[config.mk]
export PLATFORM = asap7
export DESIGN_NAME = multicycle_ctrl
export DESIGN_NICKNAME = d
export VERILOG_FILES = /design/src/rtl/multicycle_ctrl.sv
export SDC_FILE = /design/constraint.sdc
export NUM_CORES = 1
export LEC_CHECK = 0
export ABC_AREA = 0
export BUFFER_PORTS_ARGS = -buffer_cell BUFx2_ASAP7_75t_R
export CORE_MARGIN = 1.2
export CORE_UTILIZATION = 41
export CORNER = WC
export CTS_CLUSTER_DIAMETER = 15
export DETAILED_ROUTE_END_ITERATION = 8
export PLACE_DENSITY = 0.66
export RECOVER_POWER = 50
export SLEW_MARGIN = 20
export SYNTH_ARGS = -nofsm -noshare
export SYNTH_HDL_FRONTEND = slang
export SYNTH_SLANG_ARGS = --single-unit
[constraint.sdc]
# times in ps, capacitances in fF
create_clock -name clk -period 450 [get_ports clk]
set_input_delay 0 -clock clk [delete_from_list [all_inputs] [get_ports clk]]
set_output_delay 0 -clock clk [all_outputs]
set_load 1 [all_outputs]
[src/rtl/multicycle_ctrl.sv]
// Multicycle RV32I control unit: latches the fetched instruction and walks it
// through IF/ID/EX/MEM/WB, Moore-decoding datapath controls from state and ir.
module multicycle_ctrl #(
    parameter int MEM_WAIT = 0
) (
    input  logic        clk,
    input  logic        rst,
    input  logic [31:0] instr,
    input  logic        Zero,
    output logic        PCSrc,
    output logic        ALUSrc,
    output logic        RegWrite,
    output logic        MemToReg,
    output logic        loadPC,
    output logic [3:0]  ALUCtrl,
    output logic        MemRead,
    output logic        MemWrite,
    output logic [2:0]  state_o
);

    typedef enum logic [2:0] {
        S_IF  = 3'd0,
        S_ID  = 3'd1,
        S_EX  = 3'd2,
        S_MEM = 3'd3,
        S_WB  = 3'd4
    } state_t;

    localparam logic [6:0] OP_R   = 7'b0110011;
    localparam logic [6:0] OP_I   = 7'b0010011;
    localparam logic [6:0] OP_LW  = 7'b0000011;
    localparam logic [6:0] OP_SW  = 7'b0100011;
    localparam logic [6:0] OP_BEQ = 7'b1100011;

    localparam logic [3:0] ALU_AND = 4'b0000;
    localparam logic [3:0] ALU_OR  = 4'b0001;
    localparam logic [3:0] ALU_ADD = 4'b0010;
    localparam logic [3:0] ALU_SUB = 4'b0110;
    localparam logic [3:0] ALU_SLT = 4'b0111;
    localparam logic [3:0] ALU_SRL = 4'b1000;
    localparam logic [3:0] ALU_SLL = 4'b1001;
    localparam logic [3:0] ALU_SRA = 4'b1010;
    localparam logic [3:0] ALU_XOR = 4'b1101;

    localparam logic [3:0] WAIT_LD = 4'(MEM_WAIT);

    state_t      state_q, state_d;
    logic [31:0] ir_q, ir_d;
    logic        zero_q, zero_d;
    logic [3:0]  cnt_q, cnt_d;

    logic [6:0] op;
    logic [2:0] f3;
    logic [6:0] f7;
    logic       is_r, is_i, is_lw, is_sw, is_beq;
    logic       alu_ok;
    logic [3:0] alu_code;
    logic       unused_ir;

    assign op     = ir_q[6:0];
    assign f3     = ir_q[14:12];
    assign f7     = ir_q[31:25];
    assign is_r   = (op == OP_R);
    assign is_i   = (op == OP_I);
    assign is_lw  = (op == OP_LW);
    assign is_sw  = (op == OP_SW);
    assign is_beq = (op == OP_BEQ);

    // Register indices and immediates belong to the datapath, not to control.
    assign unused_ir = ^{ir_q[24:15], ir_q[11:7]};

    always_ff @(posedge clk or posedge rst) begin
        if (rst) begin
            state_q <= S_IF;
            ir_q    <= '0;
            zero_q  <= 1'b0;
            cnt_q   <= '0;
        end else begin
            state_q <= state_d;
            ir_q    <= ir_d;
            zero_q  <= zero_d;
            cnt_q   <= cnt_d;
        end
    end

    always_comb begin
        state_d = state_q;
        ir_d    = ir_q;
        zero_d  = zero_q;
        cnt_d   = cnt_q;
        unique case (state_q)
            S_IF: begin
                ir_d    = instr;
                state_d = S_ID;
            end
            S_ID: state_d = S_EX;
            S_EX: begin
                zero_d  = Zero;
                cnt_d   = (is_lw || is_sw) ? WAIT_LD : 4'd0;
                state_d = S_MEM;
            end
            S_MEM: begin
                if (cnt_q != 4'd0) cnt_d = cnt_q - 4'd1;
                else               state_d = S_WB;
            end
            S_WB:    state_d = S_IF;
            default: state_d = S_IF;
        endcase
    end

    always_comb begin
        alu_code = ALU_ADD;
        alu_ok   = 1'b1;
        unique case (1'b1)
            is_r, is_i: begin
                unique case (f3)
                    3'b000: alu_code = (is_r && ir_q[30]) ? ALU_SUB : ALU_ADD;
                    3'b001: alu_code = ALU_SLL;
                    3'b010: alu_code = ALU_SLT;
                    3'b100: alu_code = ALU_XOR;
                    3'b101: alu_code = ir_q[30] ? ALU_SRA : ALU_SRL;
                    3'b110: alu_code = ALU_OR;
                    3'b111: alu_code = ALU_AND;
                    default: alu_ok  = 1'b0;
                endcase
                // funct7 must be zero except the ADD/SUB and SRL/SRA alternates.
                if (is_r) begin
                    if (!(f7 == 7'h00 ||
                          (f7 == 7'h20 && (f3 == 3'b000 || f3 == 3'b101))))
                        alu_ok = 1'b0;
                end else begin
                    if (f3 == 3'b001 && f7 != 7'h00)
                        alu_ok = 1'b0;
                    if (f3 == 3'b101 && f7 != 7'h00 && f7 != 7'h20)
                        alu_ok = 1'b0;
                end
            end
            is_beq:  alu_code = ALU_SUB;
            default: alu_code = ALU_ADD;
        endcase
        if (!alu_ok) alu_code = ALU_ADD;
    end

    always_comb begin
        PCSrc    = 1'b0;
        ALUSrc   = 1'b0;
        RegWrite = 1'b0;
        MemToReg = 1'b0;
        loadPC   = 1'b0;
        ALUCtrl  = 4'b0000;
        MemRead  = 1'b0;
        MemWrite = 1'b0;
        if (state_q != S_IF) begin
            ALUSrc   = is_i || is_lw || is_sw;
            ALUCtrl  = alu_code;
            MemToReg = is_lw;
        end
        if (state_q == S_MEM) begin
            MemRead  = is_lw;
            MemWrite = is_sw;
        end
        if (state_q == S_WB) begin
            loadPC   = 1'b1;
            RegWrite = ((is_r || is_i) && alu_ok) || is_lw;
            PCSrc    = is_beq && zero_q;
        end
    end

    assign state_o = state_q;

endmodule

==> impl_results.md, run 1 <==
- Status: complete, but fails checks
- Failing checks: setup timing
- Overflow after GRT: 0
- Max-cap violations: 0
- Final core utilization: 61.7%
- Synth area leaders: DFFASRHQNx1 (44%), OA21x2 (9.9%), NAND2x1 (8.9%)
- Reg-to-reg setup timing slack: 11 ps
- Final TNS setup: -67.9 ps
- Place WS: 56.9 ps
- Final non-filler cell total: approximately 330
- DIE AREA: around 94 um^2
- P per Cell Area: 2730 nW/um^2
- Root Buffer: BUFx2
- Number of global-route vias before repair: roughly 1800
- Async SR Flop Fraction: between 90% and 100%
- CP Max Fanout: 5
- Worst-case reg-to-reg path depth: 5
- CP Class: flop to output port
- CTS tree: built
- Final Cycle Share: 105%
- Final wirelength: 462 um
- M3 wire length: about 250 um
- Nets: 312
- First-pass DRT Iterations: 3
- Die width: 9.68 um
- Synth Flop Type: DFFASRHQNx1
- Most common cell in the netlist: DFFASRHQNx1
- Clk Latency, worst-skew pair: 76 ps
- Period minus WS final: between 400 and 500 ps
- Synth Cell Area: 21.7 um^2
- Leakage: 329 nW
- Synth top area share: 43.7%
- Synthesized instance count: about 160
- Inst Count DP: 259
- Crit path arrival time: roughly 470 ps
- Area growth syn-to-layout: 43.2%
- I/O Pins: 49
- Initial drt markers: 38
- Filler instances: 276
- Fmax: 2120 MHz
- Row count: 26
- Slew at the pin closest to its max-slew limit: 123 ps
- Min-Delay Path Depth: 4
- Largest buffer count on any clock path: 2
- Final WS setup: -20.8 ps
- Port-buffer cells: 33
- Post-synth top cells: DFFASRHQNx1 (25), NAND2x1 (22), OA21x2 (21)
- Core area: 50.4 um^2
- Final Skew: 8.71 ps
- Setup violations, final: 5
- Synthesized area per cell: approximately 0.14 um^2
- Normalized max-slew margin: between 60 and 70%
- Diode count: 0
- Post-DRT Antenna Nets: 0
- Hold Slack: approximately 4.1 ps
- Sequential Area: 9.48 um^2
- Multi-input gate area: 10.4 um^2
- Vias/cell: 5.58
- Share of cells above drive strength 1: about 55%
- #FFs+latches synth: 25
- Slew Limit Fails: 0
- WL M4: 31 um
- Vert. Die Dim: about 9.7 um
- Worst setup EP type: output port
- Unrepaired setup endpoints after global routing: true
- Routability Congestion: 0.533
- CP startpoint kind: flop
- Starting density of the core: 43.1%
- Tot Pwr: 84.9 uW
- DP Area: 26.0 um^2
- Area leader, netlist: DFFASRHQNx1
- First-pass GRT wire length: 778 um
- YS warnings: 1
- CTS H-Tree Depth: 1
- Via count: 1829
- Sink Count: 25
- Peak VDD IR: 1.08 mV
- WL per Instance: roughly 1.4 um
- Total CTS buffers: 3
- Yosys cell types: 29
- Routed M2 length: 161 um
- Hold Violations, Final: 0
- Pin count of the biggest net entering global routing: 25
- Post-DP HPWL: 321 um
- Final instance area: 31.1 um^2
- Worst Path Required: about 450 ps
- HP Class: input pin to flop
- Seq/Total Area, Yosys: between 40% and 50%
- Total track usage: between 6 and 7%
- DRC: 0
- Worst-path clk slew: 71 ps
-- layout by cell type (no fill, tap or decap) --
| cell type | netlist | layout |
|---|---|---|
| AND2x2 | 5 | 5 |
| AND3x1 | 8 | 8 |
| AND4x1 | 3 | 3 |
| AND4x2 | 4 | 4 |
| AND5x1 | 1 | 1 |
| AND5x2 | 1 | 1 |
| AO21x1 | 5 | 5 |
| AO22x1 | 1 | 1 |
| AO32x1 | 1 | 1 |
| AO32x2 | 1 | 1 |
| AOI21x1 | 1 | 1 |
| BUFx2 | 5 | 101 |
| BUFx3 | 4 | 6 |
| DFFASRHQNx1 | 25 | 25 |
| INVx1 | 14 | 15 |
| INVx4 | 0 | 1 |
| NAND2x1 | 22 | 22 |
| NAND3x1 | 1 | 1 |
| NOR2x1 | 4 | 4 |
| NOR2x2 | 1 | 1 |
| OA211x2 | 5 | 5 |
| OA21x2 | 21 | 21 |
| OAI21x1 | 2 | 2 |
| OR2x2 | 3 | 3 |
| OR3x1 | 10 | 10 |
| OR5x1 | 1 | 1 |
| TIEHIx1 | 1 | 25 |
| XNOR2x2 | 2 | 2 |
-- critical path, stage by stage (launching register included) --
cell         delay (ps)
DFFASRHQNx1         122
NOR2x2               23
AND4x1               60
AND4x1               49
AO32x2               56
AND4x2               56
BUFx3                27
-- kinds of logic (layout without fill, tap and decap cells) --
kind of cell,after synthesis,count (layout),share of synthesized area (%)
simple gates,64,64,28.3
compound gates,37,37,17.9
buf+inv,27,123,8.39
flops,25,25,43.7
xor+xnor,2,2,1.48
other cells,1,25,0.201
-- final timing paths --
path                                        start                      to
hold reg to reg              cnt_q[3]$_DFFE_PP0P_  state_o[2]$_DFFE_PP0P_
max in group asynchronous                     rst    ir_q[26]$_DFFE_PP0P_
min in group asynchronous                     rst    cnt_q[0]$_DFFE_PP0P_
setup reg to reg           state_o[1]$_DFFE_PP0P_    ir_q[28]$_DFFE_PP0P_
hold / removal                          instr[12]    ir_q[12]$_DFFE_PP0P_
setup / recovery              ir_q[1]$_DFFE_PP0P_              ALUCtrl[0]
-- layout make-up --
type	count	share of cell area, %
flip-flops and latches	25	30.5
well taps	52	4.88
repair buffers	104	24.7
multi-input cells	103	33.3
tie cells	25	3.52
clock buffers	3	0.704
clock inverters	1	0.281
inverters	15	2.11
-- repair_timing --
item                                   in CTS  in global routing
endpoints found under the hold margin      35                  5
setup buffers                              12                  2
pin swaps                                   5                  4
resized for setup                           4                  0
hold buffers                               47                  2
setup endpoints to repair                   5                  6
-- where the power goes --
group	switching, mW	internal, mW	total (mW)
sequential	0.00199	0.0393	0.0414
clock	0.0163	0.00642	0.0227
combinational	0.00826	0.0122	0.0207
total	0.0266	0.0580	0.0849
-- layer usage --
layer	share of wire, %	vias up	track usage [%]
M4	6.7	24	1.74
M1	-	743	-
M6	0	0	0
M2	35	985	13.3
M5	4.5	0	2.19
M7	0	-	0
M3	53	77	14.0
-- flip-flops by register name (all words and copies together), names as in the netlist --
signal and count:
zero_q 1, ir_q 17, cnt_q 4, state_o 3
No activity file was read; power rests on OpenSTA's default activity.
==> run 2: changes to the inputs <==
--- a/config.mk
+++ b/config.mk
@@ -12,7 +12,7 @@
 export CORNER = WC
 export CTS_CLUSTER_DIAMETER = 15
 export DETAILED_ROUTE_END_ITERATION = 8
-export PLACE_DENSITY = 0.66
+export PLACE_DENSITY = 0.73
 export RECOVER_POWER = 50
 export SLEW_MARGIN = 20
 export SYNTH_ARGS = -nofsm -noshare
==> run 2 against run 1 <==
The flow still finishes with violations (setup timing). Cell area shrank 0.61%. First-iteration DRC count up 11%. Clock power down 6%. Power decreased by 2.3%. Non-clock buffer count decreased by 4. Register-to-register slack better by 63 ps. Sequential power about the same. Cell count down 1.2%. Die area is the same. Routed wire length shrank 9.1%.
==> impl_results.md, run 2 (synthesized netlist as in run 1, its figures left out) <==
- Vert. Die Dim: 9.68 um (unchanged)
- Routability Congestion: 0.511 (-4.1%)
- Total CTS buffers: 3 (unchanged)
- Normalized max-slew margin: 61.1% (-0.48 points)
- Period minus WS final: 459 ps (-11.5 ps)
- Diode count: 0 (unchanged)
- Via count: 1809 (-1.1%)
- CP Max Fanout: 5 (unchanged)
- Inst Count DP: 262 (+1.2%)
- Failing checks: setup timing
- Root Buffer: BUFx2
- WL per Instance: 1.30 um (-8.0%)
- Sink Count: 25 (unchanged)
- Setup violations, final: 4 (-1)
- Share of cells above drive strength 1: 55.1% (+0.44 points)
- I/O Pins: 49 (unchanged)
- Unrepaired setup endpoints after global routing: true
- Reg-to-reg setup timing slack: 74 ps (+63 ps)
- Leakage: 330 nW (+0.48%)
- Tot Pwr: 82.9 uW (-2.3%)
- Top reg by flops: ir_q
- Initial drt markers: 42 (+11%)
- Core area: 50.4 um^2 (unchanged)
- Die width: 9.68 um (unchanged)
- Nets: 308 (-1.3%)
- Final instance area: 30.9 um^2 (-0.61%)
- Number of global-route vias before repair: 1734 (-5.0%)
- CTS tree: built
- Clk Latency, worst-skew pair: 72 ps (-4 ps)
- Final WS setup: -9.25 ps (+11.5 ps)
- Sequential Area: 9.48 um^2 (unchanged)
- Fmax: 2180 MHz (+2.5%)
- Status: complete, but fails checks
- Final wirelength: 420 um (-9.1%)
- Starting density of the core: 43.1% (unchanged)
- Most frequent cells in the layout: BUFx2 (95), DFFASRHQNx1 (25), TIEHIx1 (25)
- Crit path arrival time: 459 ps (-12 ps)
- Post-DP HPWL: 304 um (-5.3%)
- Worst setup EP type: output port
- DRC: 0 (unchanged)
- DP Area: 26.2 um^2 (+0.95%)
- Port-buffer cells: 33 (unchanged)
- P per Cell Area: 2680 nW/um^2 (-1.7%)
- Overflow after GRT: 0 (unchanged)
- Slew at the pin closest to its max-slew limit: 125 ps (+1.54 ps)
- Multi-input gate area: 10.4 um^2 (+0.14%)
- HP Class: input pin to flop
- Final non-filler cell total: 324 (-1.2%)
- Worst-path clk slew: 60 ps (-11 ps)
- Hold Violations, Final: 0 (unchanged)
- CP startpoint kind: flop
- Worst Path Required: 450 ps (about the same)
- Max reg flops: 17 (unchanged)
- Vias/cell: 5.58 (+0.13%)
- Peak VDD IR: 0.927 mV (-14%)
- Area growth syn-to-layout: 42.3%
- Row count: 26 (unchanged)
- Post-DRT Antenna Nets: 0 (unchanged)
- Max-cap violations: 0 (unchanged)
- DIE AREA: 93.6 um^2 (unchanged)
- Commonest non-fill, non-tap cell in the layout: BUFx2
- Final Skew: 7.33 ps (-1.38 ps)
- First-pass DRT Iterations: 2 (-1)
- Total track usage: 5.75% (-0.71 points)
- Largest buffer count on any clock path: 2 (unchanged)
- CP Class: flop to output port
- Final Cycle Share: 102% (-2.6 points)
- CTS H-Tree Depth: 1 (unchanged)
- Filler instances: 291 (+5.4%)
- Pin count of the biggest net entering global routing: 21 (-16%)
- Slew Limit Fails: 0 (unchanged)
- First-pass GRT wire length: 707 um (-9.1%)
run 2: worst paths after layout:
path / startpoint / to / depth (start not counted)
worst max-delay path: ir_q[1]$_DFFE_PP0P_ / ALUCtrl[0] / 6
worst min-delay path: instr[1] / ir_q[1]$_DFFE_PP0P_ / 4
worst max register to register: state_o[1]$_DFFE_PP0P_ / ir_q[2]$_DFFE_PP0P_ / 6
worst min register to register: cnt_q[3]$_DFFE_PP0P_ / state_o[2]$_DFFE_PP0P_ / 1
max in group asynchronous: rst / ir_q[3]$_DFFE_PP0P_ / 6
min in group asynchronous: rst / ir_q[26]$_DFFE_PP0P_ / 5
run 2: final cells by class:
class	count	share of cell area (%)
Inverter	15	2.22
Multi-Input combinational cell	103	33.6
Timing Repair Buffer	100	24.1
Sequential cell	25	30.7
Tie cell	25	3.54
Clock buffer	4	0.944
Tap cell	52	4.91
run 2: through the flow:
stage	util, %	setup TNS [ps]	worst slack [ps]	hold slack [ps]
after detailed placement	52.0	0	53.5	40.4
after floorplan	-	0	73.8	14.8
after global placement	52.0	0	53.1	40.3
final	61.3	-24.4	-9.25	3.16
after CTS	59.8	-35.8	-12.9	1.29
after global routing	61.3	-95.2	-25.8	0.0212
run 2: power breakdown:
group | internal (mW) | total [mW] | switching [mW]
Combinational | 0.0119 | 0.0204 | 0.00816
Sequential | 0.0393 | 0.0411 | 0.00173
Clock | 0.00707 | 0.0214 | 0.0143
run 2: worst max-delay path: stages (launching register included):
cell	delay, ps
DFFASRHQNx1	118
NOR2x2	23
AND4x2	64
AND4x1	46
AO32x2	54
AND4x2	55
BUFx3	27
run 2: routing by layer:
layer / GRT usage (%) / wire, um / share of wire, % / up-vias
M3: 12.7 / 221 / 53 / 85
M2: 11.9 / 156 / 37 / 971
M1: - / - / - / 735
M5: 1.96 / 14 / 3.3 / 0
M6: 0 / 0 / 0 / 0
M4: 1.21 / 28 / 6.7 / 18
M7: 0 / 0 / 0 / -
run 2: what timing repair did:
item / 4_1_cts / 5_1_grt
setup buffers: 13 / 6
endpoints found under the hold margin: 28 / 4
setup endpoints to repair: 5 / 7
gates resized for setup: 7 / 1
hold buffers: 35 / 4
pin swaps: 7 / 4
==> run 3: changes to the inputs <==
--- a/config.mk
+++ b/config.mk
@@ -5,14 +5,14 @@
 export SDC_FILE = /design/constraint.sdc
 export NUM_CORES = 1
 export LEC_CHECK = 0
-export ABC_AREA = 0
+export ABC_AREA = 1
 export BUFFER_PORTS_ARGS = -buffer_cell BUFx2_ASAP7_75t_R
 export CORE_MARGIN = 1.2
 export CORE_UTILIZATION = 41
 export CORNER = WC
 export CTS_CLUSTER_DIAMETER = 15
 export DETAILED_ROUTE_END_ITERATION = 8
-export PLACE_DENSITY = 0.73
+export PLACE_DENSITY = 0.75
 export RECOVER_POWER = 50
 export SLEW_MARGIN = 20
 export SYNTH_ARGS = -nofsm -noshare
==> constraint.sdc (replaced) <==
# times in ps, capacitances in fF
create_clock -name clk -period 420 [get_ports clk]
set_input_delay 0 -clock clk [delete_from_list [all_inputs] [get_ports clk]]
set_output_delay 0 -clock clk [all_outputs]
set_load 1 [all_outputs]
==> run 3 against run 2 <==
The flow still finishes with violations (setup timing). Combinational power is 33% higher. Global-route usage is 0.098 points higher. Clock power is 11% higher. Cell area is 18% higher. Via count is 9.2% higher. Critical path type unchanged. Largest cell class unchanged.
==> impl_results.md, run 3 <==
- Status: complete, but fails checks
- Failing checks: setup timing
- Vias/cell: 5.18 (-7.2%)
- Most frequent CP cell: NOR2x1
- Fmax: 2290 MHz
- Final instance area: 36.4 um^2 (+18%)
- YS warnings: 1 (unchanged)
- Worst Path Required: 420 ps (-30 ps)
- Period minus WS final: between 400 and 500 ps
- #FFs+latches synth: 25 (unchanged)
- M2 Resource Use GR: 12.5% (+0.65 points)
- Area growth syn-to-layout: 47.7%
- Slowest CP cell: DFFASRHQNx1
- Leakage: 403 nW (+22%)
- Max reg flops: 17 (unchanged)
- Post-DRT Antenna Nets: 0 (unchanged)
- Final TNS setup: -59.1 ps (-34.7 ps)
- Diode count: 0 (unchanged)
- Nets: 361 (+17%)
- Via count: 1975 (+9.2%)
- Most common cell in the netlist: NOR2x1
- M3 wire length: 229 um (+3.6%)
- Slew Limit Fails: 0 (unchanged)
- Final WS setup: -16.8 ps (-7.51 ps)
- CTS tree: built
- Post-DP HPWL: 326 um (+7.2%)
- HP Class: input pin to async pin
- Busiest grt layer: M2
- Post-synth top cells: NOR2x1 (30), DFFASRHQNx1 (25), AO21x1 (22)
- WL per Instance: 1.19 um (-8.5%)
- Worst-path clk slew: 67 ps (+7 ps)
- Die width: 10.1 um (+4.9%)
- Total CTS buffers: 3 (unchanged)
- CP startpoint kind: flop
- Row count: 28 (+7.7%)
- M3 Usage GRT: 12.5% (-0.17 points)
- Core area: 58.0 um^2 (+15%)
- P per Cell Area: 2620 nW/um^2 (-2.5%)
- Unrepaired setup endpoints after global routing: true
- Async SR Flop Fraction: 100% (unchanged)
- Synthesized instance count: 183 (+17%)
- Synth top area share: 38.5% (-5.2 points)
- Synth Cell Area: 24.6 um^2 (+13%)
- Commonest non-fill, non-tap cell in the layout: BUFx2
- Final wirelength: 452 um (+7.6%)
- Largest buffer count on any clock path: 2 (unchanged)
- Hold Violations, Final: 0 (unchanged)
- Normalized max-slew margin: 46.9% (-14 points)
- Inst Count DP: 298 (+14%)
- Routability Congestion: 0.519 (+1.5%)
- Initial drt markers: 33 (-21%)
- CP Max Fanout: 3 (-2)
- DIE AREA: 103 um^2 (+10%)
- Tot Pwr: 95.2 uW (+15%)
- I/O Pins: 49 (unchanged)
- Share of cells above drive strength 1: 49.2% (-5.9 points)
- CP cell instances: NAND2x1 -> NOR2x1 -> NAND2x2 -> INVx2 -> AOI21x1 -> NOR2x1 -> OAI21x1 -> NOR2x1 -> BUFx3
- Synthesized area per cell: 0.135 um^2 (-3.3%)
- Most frequent cells in the layout: BUFx2 (111), NOR2x1 (30), DFFASRHQNx1 (25), TIEHIx1 (25), AO21x1 (22)
- Sink Count: 25 (unchanged)
- First-pass GRT wire length: 790 um (+12%)
- Setup violations, final: 5 (+1)
- CTS H-Tree Depth: 1 (unchanged)
- Crit path arrival time: 437 ps (-22 ps)
- M4 Track Usage GR: 1.21% (+0.0016 points)
- Final Cycle Share: 104%
- Vert. Die Dim: 10.1 um (+4.9%)
- Peak VDD IR: 0.945 mV (+2.0%)
- Final non-filler cell total: 381 (+18%)
- Total track usage: 5.85% (+0.098 points)
- Area leader, netlist: DFFASRHQNx1
- Overflow after GRT: 0 (unchanged)
- Root Buffer: BUFx2
- Starting density of the core: 42.5% (-0.58 points)
- Place WS: 50.4 ps (-3.10 ps)
- WL M4: 25 um (-11%)
- Seq/Total Area, Yosys: 38.5% (-5.2 points)
- Worst setup EP type: output port
- Port-buffer cells: 33 (unchanged)
- Routed M2 length: 183 um (+17%)
- Top reg by flops: ir_q
- CP Class: flop to output port
- Synth Flop Type: DFFASRHQNx1
- Clk Latency, worst-skew pair: 72 ps (about the same)
- DRC: 0 (unchanged)
- Pin count of the biggest net entering global routing: 26 (+24%)
- Max-cap violations: 0 (unchanged)
- Synth area leaders: DFFASRHQNx1 (38%), NOR2x1 (11%), AO21x1 (7.8%)
- Yosys cell types: 34 (+17%)
- Final core utilization: 62.8% (+1.5 points)
- Slew at the pin closest to its max-slew limit: 170 ps (+45.2 ps)
- DP Area: 29.9 um^2 (+14%)
- First-pass DRT Iterations: 3 (+1)
- Hold Slack: 4.80 ps (+1.64 ps)
- Number of global-route vias before repair: 1957 (+13%)
- Max stage delay on crit path: 122 ps (+4 ps)
- Final Skew: 3.84 ps (-3.49 ps)
-- run 3: worst paths after layout --
path | startpoint | endpoint | slack [ps] | cells after the start
worst max-delay path | ir_q[31]$_DFFE_PP0P_ | ALUCtrl[0] | -17 | 9
worst min-delay path | rst | ir_q[0]$_DFFE_PP0P_ | 5 | 4
worst max register to register | state_o[0]$_DFFE_PP0P_ | ir_q[2]$_DFFE_PP0P_ | 42 | 7
worst min register to register | cnt_q[3]$_DFFE_PP0P_ | cnt_q[3]$_DFFE_PP0P_ | 79 | 1
max in group asynchronous | rst | state_o[2]$_DFFE_PP0P_ | 368 | 4
min in group clk | instr[31] | ir_q[31]$_DFFE_PP0P_ | 19 | 5
-- run 3: repair_timing --
item / CTS / global route
endpoints found under the hold margin: 43 / 0
pin swaps: 10 / 7
setup buffers: 20 / 4
setup endpoints to repair: 7 / 7
resized for setup: 8 / 2
hold buffers: 55 / 0
-- run 3: area by class of cell --
| cell class | count | area [um^2] |
|---|---|---|
| clock buffers | 4 | 0.292 |
| multi-input cells | 123 | 13.1 |
| repair buffers | 119 | 9.08 |
| well taps | 56 | 1.63 |
| inverters | 29 | 1.66 |
| flip-flops and latches | 25 | 9.48 |
| fillers | 343 | 21.6 |
| tie cells | 25 | 1.09 |
-- run 3: critical path, delay by kind of cell, from the launching register on --
kind                   cells  cell delay [ps]
flip-flops                 1              122
AO/OA/AOI/OAI              2               50
buffers and inverters      2               42
AND/OR/NAND/NOR            5              146
-- run 3: report_power, final --
group / total [mW] / leakage [nW] / internal [mW] / switching (mW)
clock network: 0.0238 / 3.77 / 0.00759 / 0.0162
registers: 0.0442 / 58.9 / 0.0422 / 0.00198
logic: 0.0271 / 341 / 0.0145 / 0.0123
total: 0.0952 / 403 / 0.0643 / 0.0305
-- run 3: logic make-up after synthesis --
group | after synthesis | share of synthesized area, %
flip-flops | 25 | 38.5
other | 1 | 0.178
XOR/XNOR | 1 | 0.651
buffers and inverters | 34 | 8.70
AO/OA/AOI/OAI | 41 | 16.8
AND/OR/NAND/NOR | 81 | 35.2
-- run 3: layer usage --
metal / vias to the layer above / part of all wire, %
M7: - / 0
M2: 1061 / 40
M5: 0 / 3.1
M1: 838 / -
M4: 16 / 5.5
M3: 60 / 51
M6: 0 / 0
